$ cat src/rtl/regfile_pkg.sv
// Shared constants and arbiter state encoding for the register-file write path.
// Latency: none (declarations only).
// Backpressure: none (declarations only).
package regfile_pkg;

    localparam int         RF_DATA_W   = 16;
    localparam int         RF_ADDR_W   = 3;
    localparam int         RF_DEPTH    = 8;
    localparam logic [2:0] RF_ZERO_REG = 3'd0;

    typedef enum logic {
        ARB_IDLE   = 1'b0,
        ARB_LOCKED = 1'b1
    } arb_state_t;

endpackage

$ cat src/rtl/rr_priority_pick.sv
// Rotating priority pick: first set bit of valid at or after ptr, wrapping modulo N.
// Latency: purely combinational.
// Backpressure: none; any is low when no bit of valid is set.
module rr_priority_pick #(
    parameter int N     = 2,
    parameter int IDX_W = 1
) (
    input  logic [N-1:0]     valid,
    input  logic [IDX_W-1:0] ptr,
    output logic [N-1:0]     grant,
    output logic [IDX_W-1:0] idx,
    output logic             any
);

    int               pos;
    logic [IDX_W-1:0] p;

    always_comb begin
        grant = '0;
        idx   = '0;
        any   = 1'b0;
        pos   = 0;
        p     = '0;
        for (int k = 0; k < N; k++) begin
            pos = int'(ptr) + k;
            if (pos >= N) begin
                pos = pos - N;
            end
            p = IDX_W'(pos);
            if (!any && valid[p]) begin
                any      = 1'b1;
                grant[p] = 1'b1;
                idx      = p;
            end
        end
    end

endmodule

$ cat src/rtl/regfile_write_arbiter.sv
// Round-robin arbiter with lock sharing the register-file write port; ARB_GRANT_CNT_EN adds per-requester grant counters.
// Latency: transfer at posedge N drives rf_we/addr/data registered from posedge N until N+1.
// Backpressure: one-hot req_ready, at most one transfer per cycle; a locked owner excludes all others.
module regfile_write_arbiter
    import regfile_pkg::*;
#(
    parameter int NUM_REQ = 2,
    parameter int DATA_W  = RF_DATA_W,
    parameter int ADDR_W  = RF_ADDR_W,
    localparam int OWN_W  = (NUM_REQ > 1) ? $clog2(NUM_REQ) : 1
) (
    input  logic                      clk,
    input  logic                      rst,
    input  logic [NUM_REQ-1:0]        req_valid,
    input  logic [NUM_REQ-1:0]        req_lock,
    input  logic [ADDR_W*NUM_REQ-1:0] req_addr,
    input  logic [DATA_W*NUM_REQ-1:0] req_data,
    output logic [NUM_REQ-1:0]        req_ready,
    output logic                      rf_we,
    output logic [ADDR_W-1:0]         rf_addr_write,
    output logic [DATA_W-1:0]         rf_data_in,
    output logic                      arb_locked,
    output logic [OWN_W-1:0]          arb_owner
`ifdef ARB_GRANT_CNT_EN
   ,output logic [16*NUM_REQ-1:0]     grant_cnt
`endif
);

    arb_state_t         state, state_nxt;
    logic [OWN_W-1:0]   rr_ptr, rr_nxt;
    logic [OWN_W-1:0]   gnt_idx;
    logic [NUM_REQ-1:0] pick_grant;
    logic [OWN_W-1:0]   pick_idx;
    logic               pick_any;
    logic               xfer;
    logic [ADDR_W-1:0]  sel_addr;
    logic [DATA_W-1:0]  sel_data;
    logic               sel_lock;

    function automatic logic [OWN_W-1:0] wrap_inc(input logic [OWN_W-1:0] i);
        return (int'(i) >= NUM_REQ - 1) ? '0 : i + OWN_W'(1);
    endfunction

    rr_priority_pick #(
        .N     (NUM_REQ),
        .IDX_W (OWN_W)
    ) u_pick (
        .valid (req_valid),
        .ptr   (rr_ptr),
        .grant (pick_grant),
        .idx   (pick_idx),
        .any   (pick_any)
    );

    always_comb begin
        req_ready = '0;
        gnt_idx   = pick_idx;
        state_nxt = state;
        rr_nxt    = rr_ptr;

        case (state)
            ARB_IDLE: begin
                req_ready = pick_any ? pick_grant : '0;
                gnt_idx   = pick_idx;
            end
            ARB_LOCKED: begin
                req_ready[arb_owner] = req_valid[arb_owner];
                gnt_idx              = arb_owner;
            end
            default: ;
        endcase

        // No handshake may complete while reset is asserted.
        if (!rst) begin
            req_ready = '0;
        end

        xfer     = |(req_valid & req_ready);
        sel_addr = req_addr[int'(gnt_idx) * ADDR_W +: ADDR_W];
        sel_data = req_data[int'(gnt_idx) * DATA_W +: DATA_W];
        sel_lock = req_lock[gnt_idx];

        case (state)
            ARB_IDLE: begin
                if (xfer) begin
                    if (sel_lock) begin
                        state_nxt = ARB_LOCKED;
                    end else begin
                        rr_nxt = wrap_inc(gnt_idx);
                    end
                end
            end
            ARB_LOCKED: begin
                // Owner dropping valid or clearing lock both release the port.
                if (!xfer || !sel_lock) begin
                    state_nxt = ARB_IDLE;
                    rr_nxt    = wrap_inc(arb_owner);
                end
            end
            default: state_nxt = ARB_IDLE;
        endcase
    end

    always_ff @(posedge clk) begin
        if (!rst) begin
            state         <= ARB_IDLE;
            rr_ptr        <= '0;
            arb_owner     <= '0;
            rf_we         <= 1'b0;
            rf_addr_write <= '0;
            rf_data_in    <= '0;
        end else begin
            state  <= state_nxt;
            rr_ptr <= rr_nxt;
            // r0 writes complete the handshake but never reach the register file.
            rf_we  <= xfer && (sel_addr != ADDR_W'(RF_ZERO_REG));
            if (xfer) begin
                rf_addr_write <= sel_addr;
                rf_data_in    <= sel_data;
                arb_owner     <= gnt_idx;
            end
        end
    end

    assign arb_locked = (state == ARB_LOCKED);

`ifdef ARB_GRANT_CNT_EN
    for (genvar i = 0; i < NUM_REQ; i++) begin : g_cnt
        logic [15:0] cnt;

        always_ff @(posedge clk) begin
            if (!rst) begin
                cnt <= '0;
            end else if (req_valid[i] && req_ready[i] && (cnt != 16'hFFFF)) begin
                cnt <= cnt + 16'd1;
            end
        end

        assign grant_cnt[i*16 +: 16] = cnt;
    end
`endif

    a_ready_onehot: assert property (@(posedge clk) $onehot0(req_ready));

endmodule

$ cat config.mk
export PLATFORM = asap7
export DESIGN_NAME = regfile_write_arbiter
export DESIGN_NICKNAME = d
export VERILOG_FILES = /design/src/rtl/regfile_pkg.sv /design/src/rtl/rr_priority_pick.sv /design/src/rtl/regfile_write_arbiter.sv
export SDC_FILE = /design/constraint.sdc
export NUM_CORES = 1
export LEC_CHECK = 0
export BUFFER_PORTS_ARGS = -buffer_cell BUFx4_ASAP7_75t_R
export CAP_MARGIN = 30
export CORE_MARGIN = 2.5
export CORE_UTILIZATION = 43
export CORNER = BC
export CTS_BUF_LIST = BUFx4_ASAP7_75t_R
export CTS_CLUSTER_DIAMETER = 40
export CTS_CLUSTER_SIZE = 28
export DETAILED_ROUTE_END_ITERATION = 10
export PLACE_DENSITY = 0.74
export SLEW_MARGIN = 15
export SYNTH_ARGS = -nofsm -noshare
export SYNTH_HDL_FRONTEND = slang
export SYNTH_SLANG_ARGS = --single-unit
export TNS_END_PERCENT = 20
$ cat constraint.sdc
# times in ps, capacitances in fF
create_clock -name clk -period 260 [get_ports clk]
set_clock_uncertainty 10 [all_clocks]
set_input_delay 0 -clock clk [delete_from_list [all_inputs] [get_ports clk]]
set_output_delay 0 -clock clk [all_outputs]
set_load 5 [all_outputs]
[After elaboration in Yosys (flattened, before gate mapping)]
Cells that the tools add are included.
Storage, ports and cells
  input bits: 44
  bits in registers: 23
Cells by class
  multiply operators: 1
  reduce and logical (&&, ||, !) cells: 12
  $add $sub $neg: 5
  $lt $le $gt $ge: 11
  shifts and indexed selects: 2
  eq/ne operators: 3
  mux-type cells: 36
  bitwise operators: 4
Operator list (count)
  variable part select 32 x 6 -> 16 bit: 1
  2-to-1 mux 1 bit: 25
  less-than comparator 1 x 2 -> 1 bit, second input constant: 4
  2-to-1 mux 2 bit: 4
  one-hot mux 1 bit (2 select lines): 3
  variable part select 6 x 4 -> 3 bit: 1
  >= comparator 1 bit, second input constant: 5
  logical AND 1 bit: 5
  bitwise AND 2 bit: 2
  != test 2 bit, second input constant: 2
  one-hot mux 2 bit (2 select lines): 1
  demux 1 bit (select 1 bit): 3
  logical NOT 1 bit: 3
  multiplier 1 x 2 -> 3 bit, second input constant: 1
  AND reduction 3 bit: 1
  nonzero test 3 bit: 1
  adder 1 bit, second input constant: 2
  adder 1 x 1 -> 2 bit, second input constant: 1
  >= comparator 1 x 2 -> 1 bit, second input constant: 1
  >= comparator 2 bit, second input constant: 1
  != test 2 x 1 -> 1 bit, second input constant: 1
  OR 2 bit: 1
  OR reduction 2 bit: 1
  subtractor 1 bit, second input constant: 2
  2 further kinds: 2

[Depth between registers and ports, before layout]
Gate-level depths: netlist of run 1.
  depth in word-level cells: 18
  depth in mapped cells: 7
  depth with buffers taken out: 5

[Hierarchy]
A second synthesis of run 1 with hierarchy kept.
Second synthesis, totals
  cells, all modules: 169
  area, all modules: 19.639 um^2
Modules (own cells, without submodules)
  regfile_write_arbiter: area each 19.173 um^2, instances 1, seq. area each 6.707 um^2, cells an instance 164
  rr_priority_pick: area each 0.467 um^2, instances 1, seq. area each 0.000 um^2, cells an instance 5

[Worst setup path before layout of run 1]
Ideal clock, no wire load.
  path kind: register to register
  start: register state, in the netlist arb_locked
  end: register rf_data_in[14]
  data arrival time: 169.5 ps
  required time: 234.8 ps
  path buffers: 2
  stages on the path, launching flop included: 8
  path slack: 65.3 ps
  clock period less this slack: 194.7 ps
  cells stage by stage: DFFHQNx1 NAND2x1 OA21x2 BUFx6f BUFx6f AND2x2 AO21x1 OA211x2
Between the ends
  longest elaborated chain between the ends: 5
RTL lines
  start, declared: line regfile_write_arbiter.sv:29  | arb_state_t state, state_nxt;
  start signal, assigned: line regfile_write_arbiter.sv:113  | state <= state_nxt;
  parallel branches: the longest is 5 deep, another holds variable part select 32 x 6 -> 16 bit
  end signal, assigned: line regfile_write_arbiter.sv:119  | rf_data_in <= sel_data;
  end, declared: line regfile_write_arbiter.sv:21  | output logic [DATA_W-1:0] rf_data_in,
Several ways; the timed one is not identified.
A chain may end at the register's enable or synchronous reset.

[Final worst setup path of run 1]
  start: register state, in the netlist arb_locked
  end: register rf_we
Between the ends
  longest elaborated chain between the ends: 6
RTL lines
  NOT 1 bit: line regfile_write_arbiter.sv:61  | case (state)
  one-hot mux 1 bit (2 select lines) / one-hot mux 2 bit (2 select lines) (equally long branches): line regfile_write_arbiter.sv:61
  multiplier 1 x 2 -> 3 bit / 2-to-1 mux 2 bit (equally long branches): line regfile_write_arbiter.sv:79, regfile_write_arbiter.sv:74
  variable part select 6 x 4 -> 3 bit / bitwise AND 2 bit (equally long branches): line regfile_write_arbiter.sv:79, regfile_write_arbiter.sv:78
  nonzero test 3 bit / OR reduction 2 bit (equally long branches): line regfile_write_arbiter.sv:116, regfile_write_arbiter.sv:78
  logical AND 1 bit (*): line regfile_write_arbiter.sv:116  | rf_we <= xfer && (sel_addr != ADDR_W'(RF_ZERO_REG));
  end signal, assigned: line regfile_write_arbiter.sv:116
  end, declared: line regfile_write_arbiter.sv:19  | output logic rf_we,
Every way passes the cells marked *; elsewhere a longest branch is shown, timed or not.

==> flow_metrics.py, run 1 <==
metrics = {
    "sta": {
        "tightest_slew_ps": 114,
        "fmax_mhz": 4570,
        "rsz0062_at_grt": "no",
        "hold_viol_final": 0,
        "period_share_pct": 84.1,
        "fin_crit_ps": 219,
        "setup_violations": 0,
        "relSlewSlack_pct": 64.5,
        "tns_ps": 0,
        "fin_ws_ps": 41.3,
        "slew_violations": 0,
        "fin_hold_ws_ps": 0.120,
    },
    "synthesis": {
        "synthesis.nets": 202,
        "synth-main-ff-cell": "DFFHQNx1",
        "ys_ff_latch": 23,
        "synth.distinct_cells": 20,
        "ys_seq_area_share_pct": 35.5,
        "synthTopCellsByArea": "DFFHQNx1 (35%), OA211x2 (15%), NAND2x1 (9.7%)",
        "syn_area_um2": 18.9,
        "synth_area_leader_cell": "DFFHQNx1",
        "yosys-top-cells-count": "INVx1 (24), OA211x2 (24), DFFHQNx1 (23), NAND2x1 (21), AO21x1 (20)",
        "ys_warn_count": 1,
        "synthCells": 158,
        "avgSynthCellArea_um2": 0.120,
        "synth_top_area_share_pct": 35.5,
        "synthArstFlopShare_pct": 0,
    },
    "drt": {
        "antenna_left": 0,
        "m4_length_um": 78,
        "drc": 0,
        "wl_m2_um": 176,
        "m3_length_um": 245,
        "drt_iter0_drc": 47,
        "drt_pre_antenna_iters": 2,
        "detail_route.vias_per_cell": 5.72,
        "routed_wl_um": 555,
        "via_count": 1773,
        "wl_per_cell_um": 1.79,
    },
    "power": {
        "vdd_ir_drop_max_v": 0.00436,
        "p_leak_nw": 18.8,
        "powerDensity_mw_per_mm2": 13400,
        "finalPower_uw": 400,
    },
    "worst_setup_path": {
        "critPathKind": "flop to flop",
        "end_kind": "flop",
        "cp_data_required_time_ps": 284,
        "crit_fanout": 22,
        "reg2reg_depth": 7,
        "worst_setup_path_start_kind": "flop",
        "crit_arrival_ps": 243,
    },
    "global_route": {
        "grt_overflow": 0,
        "grt_pass1_vias": 1792,
        "grt_use_m3_pct": 9.48,
        "m4_usage_pct": 3.59,
        "track_usage_pct": 4.95,
        "top_usage_layer": "M3",
        "grt_max_degree": 27,
        "grt_pass1_wl_um": 868,
        "grt.m2_usage_pct": 8.52,
    },
    "flow_run": {
        "cap_violations": 0,
    },
    "finish": {
        "postLayoutCellArea_um2": 29.7,
        "utilization_pct": 72.7,
        "drive_gt1_share_pct": 62.5,
        "diodes": 0,
        "fin_cells": 310,
        "layout.nets": 309,
        "area_growth_pct": 57.3,
    },
    "die": {
        "dieArea_um2": 135,
        "die_height_um": 11.6,
        "start_util_pct": 46.2,
        "core-area_um2": 40.9,
        "rows": 23,
        "pin_count": 68,
        "die_w_um": 11.6,
    },
    "place": {
        "placement.cell_area_um2": 26.2,
        "place_inst": 263,
        "dp_slack_ps": 51.3,
        "dp_hpwl_um": 443,
        "gp_congestion": 0.524,
        "portBuffers": 67,
    },
    "clock_network": {
        "cts-root-buf": "BUFx4",
        "cts.clk_slew.worst_paths_ps": 18,
        "cts_tree": "done",
        "post_cts_resized": 0,
        "clkLatencyLatePin_ps": 39,
        "clock_path_buffers": 2,
        "cts_sinks": 23,
        "cts.htree.levels": 1,
        "cts_made_buffers": 3,
    },
    "status": {
        "status": "finished, final reports clean",
    },
    "worst_hold_path": {
        "min_path_cells": 4,
        "hold_path_class": "input port to flop",
    },
}
## state kept, by name (all words and copies together), names as in the netlist
signal	flops
arb_locked	1
arb_owner	1
rf_addr_write	3
rf_data_in	16
rf_we	1
rr_ptr	1
## per-layer routing
layer  share of wire, %  up-vias
M7                    0        -
M6                    0        0
M5                  9.9        2
M4                   14       43
M3                   44      123
M2                   32      869
M1                    -      736
## logic make-up (layout without fill, tap and decap cells)
family | count (synthesis) | after routing | synth area share [%]
AO/OA/AOI/OAI | 54 | 54 | 30.8
flip-flops | 23 | 23 | 35.5
AND/OR/NAND/NOR | 47 | 47 | 22.5
buffers and inverters | 34 | 140 | 11.2
## layout make-up
type | instances | area (um2)
repair buffers | 112 | 10.1
well taps | 46 | 1.34
multi-input cells | 101 | 10.1
fillers | 198 | 11.2
clock buffers | 4 | 0.408
inverters | 24 | 1.05
flip-flops and latches | 23 | 6.71
## report_power, final
group,total (mW),switching [mW],internal [mW]
clock network,0.0774,0.0405,0.0369
logic,0.164,0.0696,0.0944
registers,0.158,0.00954,0.149
## placed cells by master (no fill, tap or decap)
master and count:
OAI21x1 3, AND3x1 2, NOR2x1 1, AND2x2 18
DFFHQNx1 23, NAND2x1 21, AOI211x1 2, AO22x2 1
BUFx2 43, BUFx3 2, AOI21x1 1, OR2x2 1
OA211x2 24, INVx1 24, AND2x4 1, OR3x1 2
BUFx4 71, AO21x1 20, OA21x2 3, OR2x6 1
## worst max-delay path, cell delays in order (launching register included)
cell and delay [ps]:
DFFHQNx1 55, NAND2x1 19, OAI21x1 56, AO21x1 28
AOI21x1 7, BUFx2 14, NOR2x1 6, BUFx2 14
## worst paths after layout
path / end / from / slack (ps)
setup reg to reg: rf_we / arb_locked / 41
hold / removal: rf_data_in[4] / req_data[20] / 0.1
hold reg to reg: rf_data_in[3] / rf_data_in[3] / 47
setup / recovery: rf_we / arb_locked / 41
## timing repair
action	CTS	global route
hold buffers	42	1
endpoints found under the hold margin	23	1
setup buffers	0	0
Note: power is estimated with default switching activity, not from simulation.
==> run 2, diff against run 1 <==
ABC_AREA = 1   (was not set)
PLACE_DENSITY = 0.73   (was 0.74)
clock period = 229 ps   (was 260 ps; I/O delays follow)
==> run 2 against run 1 <==
Net effect: area after synthesis up 11%; sequential cell count unchanged; clock power up 15%; critical path depth up 1; routed wire length up 8.3%; synthesized cell count up 16%.
==> flow_metrics.py, run 2 <==
metrics = {
    "status": {
        "status": "finished, final reports clean",
    },
    "finish": {
        "multiInputGateArea_um2": 11.5,
        "top_regs": "rf_data_in (16), rf_addr_write (3)",
        "final_common_cell": "BUFx2",
        "seq_area_um2": 6.72,
        "final_cell_mix": "BUFx2 (81), BUFx4 (71), INVx1 (46), OAI21x1 (23)",
        "drive_gt1_share_pct": 55.8,
        "largest_reg_flops": 16,
        "utilization_pct": 76.7,
        "fin_cells": 385,
        "layout.nets": 380,
        "regMostFlops": "rf_data_in",
        "postLayoutCellArea_um2": 35.8,
        "area_growth_pct": 69.9,
        "n_fill_cell": 230,
        "diodes": 0,
    },
    "power": {
        "p_leak_nw": 20.6,
        "powerDensity_mw_per_mm2": 15900,
        "finalPower_uw": 568,
        "vdd_ir_drop_max_v": 0.00384,
        "p_clk_share_pct": 15.7,
        "power_frac_seq_pct": 34.7,
        "p_switching_uw": 203,
        "power_frac_comb_pct": 49.6,
        "p_int_uw": 365,
        "p_sw_share_pct": 35.7,
    },
    "global_route": {
        "track_usage_pct": 5.04,
        "grt_overflow": 0,
        "grt_pass1_vias": 2053,
        "grt_pass1_wl_um": 967,
        "grt_max_degree": 24,
    },
    "synthesis": {
        "synthesis.nets": 228,
        "synth_most_common_cell": "INVx1",
        "synthCells": 184,
        "synthTopCellsByArea": "DFFHQNx1 (32%), OAI21x1 (13%), AOI21x1 (12%)",
        "synth.distinct_cells": 18,
        "avgSynthCellArea_um2": 0.114,
        "synth-main-ff-cell": "DFFHQNx1",
        "ys_seq_area_share_pct": 31.9,
        "syn_area_um2": 21.1,
        "synth_top_area_share_pct": 31.9,
        "ys_ff_latch": 23,
        "ys_warn_count": 1,
        "synthArstFlopShare_pct": 0,
        "synth_area_leader_cell": "DFFHQNx1",
        "yosys-top-cells-count": "INVx1 (46), DFFHQNx1 (23), OAI21x1 (23), AOI21x1 (22), NAND2x1 (22)",
    },
    "worst_setup_path": {
        "rr_startpoint": "arb_locked",
        "crit_buf_inv": 3,
        "crit_arrival_ps": 253,
        "r2r-end": "rf_addr_write[1]",
        "reg2reg_depth": 8,
        "worstSetupPathDepth": 8,
        "critPathKind": "flop to flop",
        "crit_fanout": 23,
        "rrSetupSlack_ps": 5,
        "max_stage_delay_ps": 56,
        "end_kind": "flop",
        "cp_top_family": "buffers and inverters",
        "slowest_stage": "DFFHQNx2",
        "worst_setup_path_start_kind": "flop",
        "crit_chain": "BUFx3 > OAI21x1 > NAND2x1 > BUFx6f > NAND2x1 > OAI21x1 > BUFx2 > OA21x2",
        "cp_data_required_time_ps": 258,
    },
    "drt": {
        "drc": 0,
        "drt_iter0_drc": 7,
        "drt_pre_antenna_iters": 2,
        "via_count": 1972,
        "antenna_left": 0,
        "detail_route.vias_per_cell": 5.12,
        "routed_wl_um": 601,
        "wl_per_cell_um": 1.56,
    },
    "die": {
        "pin_count": 68,
        "dieArea_um2": 144,
        "core-area_um2": 46.7,
        "die_w_um": 12.0,
        "die_height_um": 12.0,
        "start_util_pct": 45.1,
        "rows": 25,
    },
    "sta": {
        "hold_viol_final": 0,
        "fmax_mhz": 4460,
        "rsz0062_at_grt": "no",
        "fin_ws_ps": 4.88,
        "relSlewSlack_pct": 70.5,
        "slew_violations": 0,
        "period_share_pct": 97.9,
        "setup_violations": 0,
        "fin_crit_ps": 224,
        "tightest_slew_ps": 94.5,
    },
    "place": {
        "gp_congestion": 0.489,
        "portBuffers": 67,
        "place_inst": 298,
        "dp_slack_ps": -1.42,
        "placement.cell_area_um2": 29.2,
        "dp_hpwl_um": 432,
    },
    "clock_network": {
        "clock_path_buffers": 2,
        "cts_made_buffers": 3,
        "cts.clk_slew.worst_paths_ps": 19,
        "cts-root-buf": "BUFx4",
        "clkLatencyLatePin_ps": 40,
        "cts_sinks": 23,
        "cts_tree": "done",
        "cts.htree.levels": 1,
    },
    "worst_hold_path": {
        "min_path_cells": 7,
        "hold_path.startpoint": "req_lock[0]",
        "hold_path_class": "input port to flop",
        "min_to": "rr_ptr",
    },
    "flow_run": {
        "cap_violations": 0,
    },
}
## run 2: changes by cell type after synthesis, moves of 3 or more
cell and delta:
OA211x2 -24, INVx1 +22, AOI21x1 +21, OAI21x1 +20, AO21x1 -18, OA21x2 +18
AND2x2 -17, NOR2x1 +5, BUFx6f -3
## run 2: worst max path at each step
stage	from	endpoint	slack (ps)
after CTS	arb_locked	rf_we	0.9
after global routing	arb_locked	rf_addr_write[1]	2
final	arb_locked	rf_addr_write[1]	5
after detailed placement	arb_locked	rf_data_in[0]	-1
after floorplan	arb_locked	rf_data_in[3]	2
after global placement	arb_locked	rf_data_in[9]	2
## run 2: tightest hold or removal path, cell delays in order
cell     delay (ps)
BUFx2            10
BUFx4            17
OAI21x1           6
NAND2x1           8
NOR2x1            8
OAI21x1          10
AOI21x1           7
## run 2: routing by layer
metal	vias up	part of all wire, %	wire length (um)	track usage, %
M3	87	46	275	9.56
M5	0	9.8	59	2.62
M2	975	33	196	9.27
M4	39	12	70	3.30
M6	0	0	0	0
M7	-	0	0	0
M1	871	-	-	-
## run 2: cells by family (layout without fill, tap and decap cells)
group / count (synthesis) / in the layout / share of synthesized area [%]
AO/OA/AOI/OAI: 69 / 69 / 36.8
buffers and inverters: 56 / 207 / 13.5
AND/OR/NAND/NOR: 36 / 36 / 17.9
flip-flops: 23 / 23 / 31.9
## run 2: stage by stage
step | setup TNS [ps] | hold slack [ps]
global route | 0 | 4.92
CTS | 0 | 3.24
finish | 0 | 3.33
detailed placement | -12.1 | 24.8
global placement | 0 | 24.5
floorplan | 0 | 3.98
## run 2: area by class of cell
cell class / count / share of cell area [%]
Tap cell: 50 / 4.07
Sequential cell: 23 / 18.8
Inverter: 46 / 5.62
Timing Repair Buffer: 157 / 38.2
Clock buffer: 4 / 1.14
Multi-Input combinational cell: 105 / 32.2
## run 2: power by group through the flow
stage               clock [mW]  combinational, mW  sequential [mW]
finish                  0.0889              0.282            0.197
global route            0.0933              0.295            0.198
CTS                     0.0894              0.280            0.197
floorplan                    0              0.165            0.200
detailed placement           0              0.237            0.203
global placement             0              0.236            0.203
## run 2: repair_timing
item / CTS / global route
endpoints found under the setup margin: 0 / 19
resized for setup: 0 / 2
setup buffers: 0 / 2
endpoints found under the hold margin: 23 / 0
hold buffers: 81 / 0
==> run 3, diff against run 2 <==
CORE_MARGIN = 1   (was 2.5)
CORE_UTILIZATION = 50   (was 43)
PLACE_DENSITY = 0.82   (was 0.73)
==> run 3 against run 2 <==
Net effect: utilization is 13 points higher; highest routed layer unchanged; sequential share of layout area hardly changed; final cell count is 0.78% lower; global-route usage is 4.5 points higher; largest power group unchanged; register-to-register slack better by 2 ps; design area is 0.16% lower; maximum frequency is 0.95% higher.
==> flow_metrics.py, run 3 (same netlist as run 2, synthesis figures left out) <==
metrics = {
    "finish": {
        "final_cell_mix": "BUFx2 (82), BUFx4 (70), INVx1 (46), OAI21x1 (23)",
        "seq_area_um2": 6.72,
        "multiInputGateArea_um2": 11.5,
        "final_common_cell": "BUFx2",
        "diodes": 0,
        "area_growth_pct": 69.7,
        "drive_gt1_share_pct": 56.0,
        "layout.nets": 381,
        "largest_reg_flops": 16,
        "top_regs": "rf_data_in (16), rf_addr_write (3)",
        "regMostFlops": "rf_data_in",
        "n_fill_cell": 140,
    },
    "power": {
        "power_frac_comb_pct": 49.9,
        "p_switching_uw": 202,
        "p_sw_share_pct": 36.5,
        "p_int_uw": 352,
        "power_frac_seq_pct": 35.7,
        "p_clk_share_pct": 14.5,
        "p_leak_nw": 20.7,
        "powerDensity_mw_per_mm2": 15500,
        "vdd_ir_drop_max_v": 0.00557,
    },
    "clock_network": {
        "clock_path_buffers": 2,
        "clkLatencyLatePin_ps": 40,
        "cts_setup_buffers": 0,
        "cts_made_buffers": 3,
        "cts.clk_slew.worst_paths_ps": 19,
        "cts_sinks": 23,
        "cts.htree.levels": 1,
        "cts-root-buf": "BUFx4",
        "cts_tree": "done",
    },
    "drt": {
        "detail_route.vias_per_cell": 5.34,
        "drt_iter0_drc": 10,
        "via_count": 2040,
        "drc": 0,
        "drt_pre_antenna_iters": 2,
        "antenna_left": 0,
        "routed_wl_um": 515,
        "wl_per_cell_um": 1.35,
    },
    "sta": {
        "relSlewSlack_pct": 69.3,
        "tightest_slew_ps": 98.1,
        "fmax_mhz": 4500,
        "fin_crit_ps": 222,
        "hold_viol_final": 0,
        "rsz0062_at_grt": "no",
        "tns_ps": 0,
        "slew_violations": 0,
        "setup_violations": 0,
        "period_share_pct": 96.9,
        "fin_hold_ws_ps": 3.52,
    },
    "die": {
        "rows": 23,
        "die_height_um": 8.49,
        "pin_count": 68,
        "core-area_um2": 39.9,
        "die_w_um": 8.49,
        "dieArea_um2": 72.0,
        "start_util_pct": 52.8,
    },
    "flow_run": {
        "cap_violations": 0,
    },
    "global_route": {
        "grt_pass1_vias": 2078,
        "grt_max_degree": 24,
        "track_usage_pct": 9.58,
        "grt_overflow": 0,
        "grt_pass1_wl_um": 880,
    },
    "worst_setup_path": {
        "crit_arrival_ps": 246,
        "critPathKind": "flop to flop",
        "cp_data_required_time_ps": 253,
        "rrSetupSlack_ps": 7,
        "worst_setup_path_start_kind": "flop",
        "crit_fanout": 22,
        "end_kind": "flop",
    },
    "place": {
        "gp_congestion": 0.491,
        "dp_hpwl_um": 324,
        "portBuffers": 67,
    },
    "worst_hold_path": {
        "hold_path_class": "input port to flop",
    },
    "status": {
        "status": "finished, final reports clean",
    },
}
==> run 3: cell count changes in the layout (fill, tap and decap cells not counted), sizes merged <==
cell | before | now
INV | 46 | 47
==> run 3: cell type report <==
class,count,share of cell area [%]
repair buffers,158,38.6
flip-flops and latches,23,18.8
clock inverters,1,0.163
inverters,46,5.63
clock buffers,3,0.857
multi-input cells,105,32.2
well taps,46,3.76
==> run 3: path summary, 6_finish.rpt <==
path,start,endpoint,cells after the start
worst min-delay path,req_addr[0],rf_we,6
worst max-delay path,arb_locked,rf_data_in[11],8
worst max register to register,arb_locked,rf_data_in[11],8
worst min register to register,rf_addr_write[1],rf_addr_write[1],2
==> run 3: critical path, cell delays in order (launching register included) <==
cell and delay, ps:
DFFHQNx2 58, NAND2x2 17, OAI21x1 23, NAND2x1 20
BUFx4f 29, NAND2x1 13, OAI21x1 7, BUFx2 15
OA21x2 14
==> run 3: timing repair <==
| action | in CTS | in global routing |
|---|---|---|
| hold endpoints to repair | 23 | 0 |
| endpoints found under the setup margin | 0 | 5 |
| gates resized for setup | 0 | 3 |
| hold buffers | 82 | 0 |
==> run 3: power groups by stage <==
stage | logic, mW | registers [mW] | clock network [mW]
after floorplan | 0.165 | 0.200 | 0
after global placement | 0.235 | 0.203 | 0
after detailed placement | 0.237 | 0.203 | 0
after CTS | 0.274 | 0.198 | 0.0819
after global routing | 0.288 | 0.199 | 0.0848
final | 0.277 | 0.198 | 0.0804
==> run 3: through the flow <==
| stage | std cells | setup WS, ps | area, um2 | total power [mW] | util [%] |
|---|---|---|---|---|---|
| after floorplan | 184 | 1.98 | 21.1 | 0.364 | - |
| after detailed placement | 296 | 4.58 | 29.3 | 0.440 | 73.4 |
| after global routing | 382 | 0.991 | 35.7 | 0.571 | 89.5 |
| after global placement | 296 | 7.97 | 29.3 | 0.438 | 73.4 |
| after CTS | 382 | 3.31 | 35.6 | 0.554 | 89.3 |
| final | 382 | 6.99 | 35.7 | 0.555 | 89.5 |
==> run 3: routing by layer <==
| metal | track usage [%] | routed length, um |
|---|---|---|
| M2 | 18.4 | 176 |
| M3 | 21.0 | 254 |
| M4 | 4.65 | 62 |
| M5 | 2.31 | 21 |
| M6 | 0 | 0 |
| M7 | 0 | 0 |
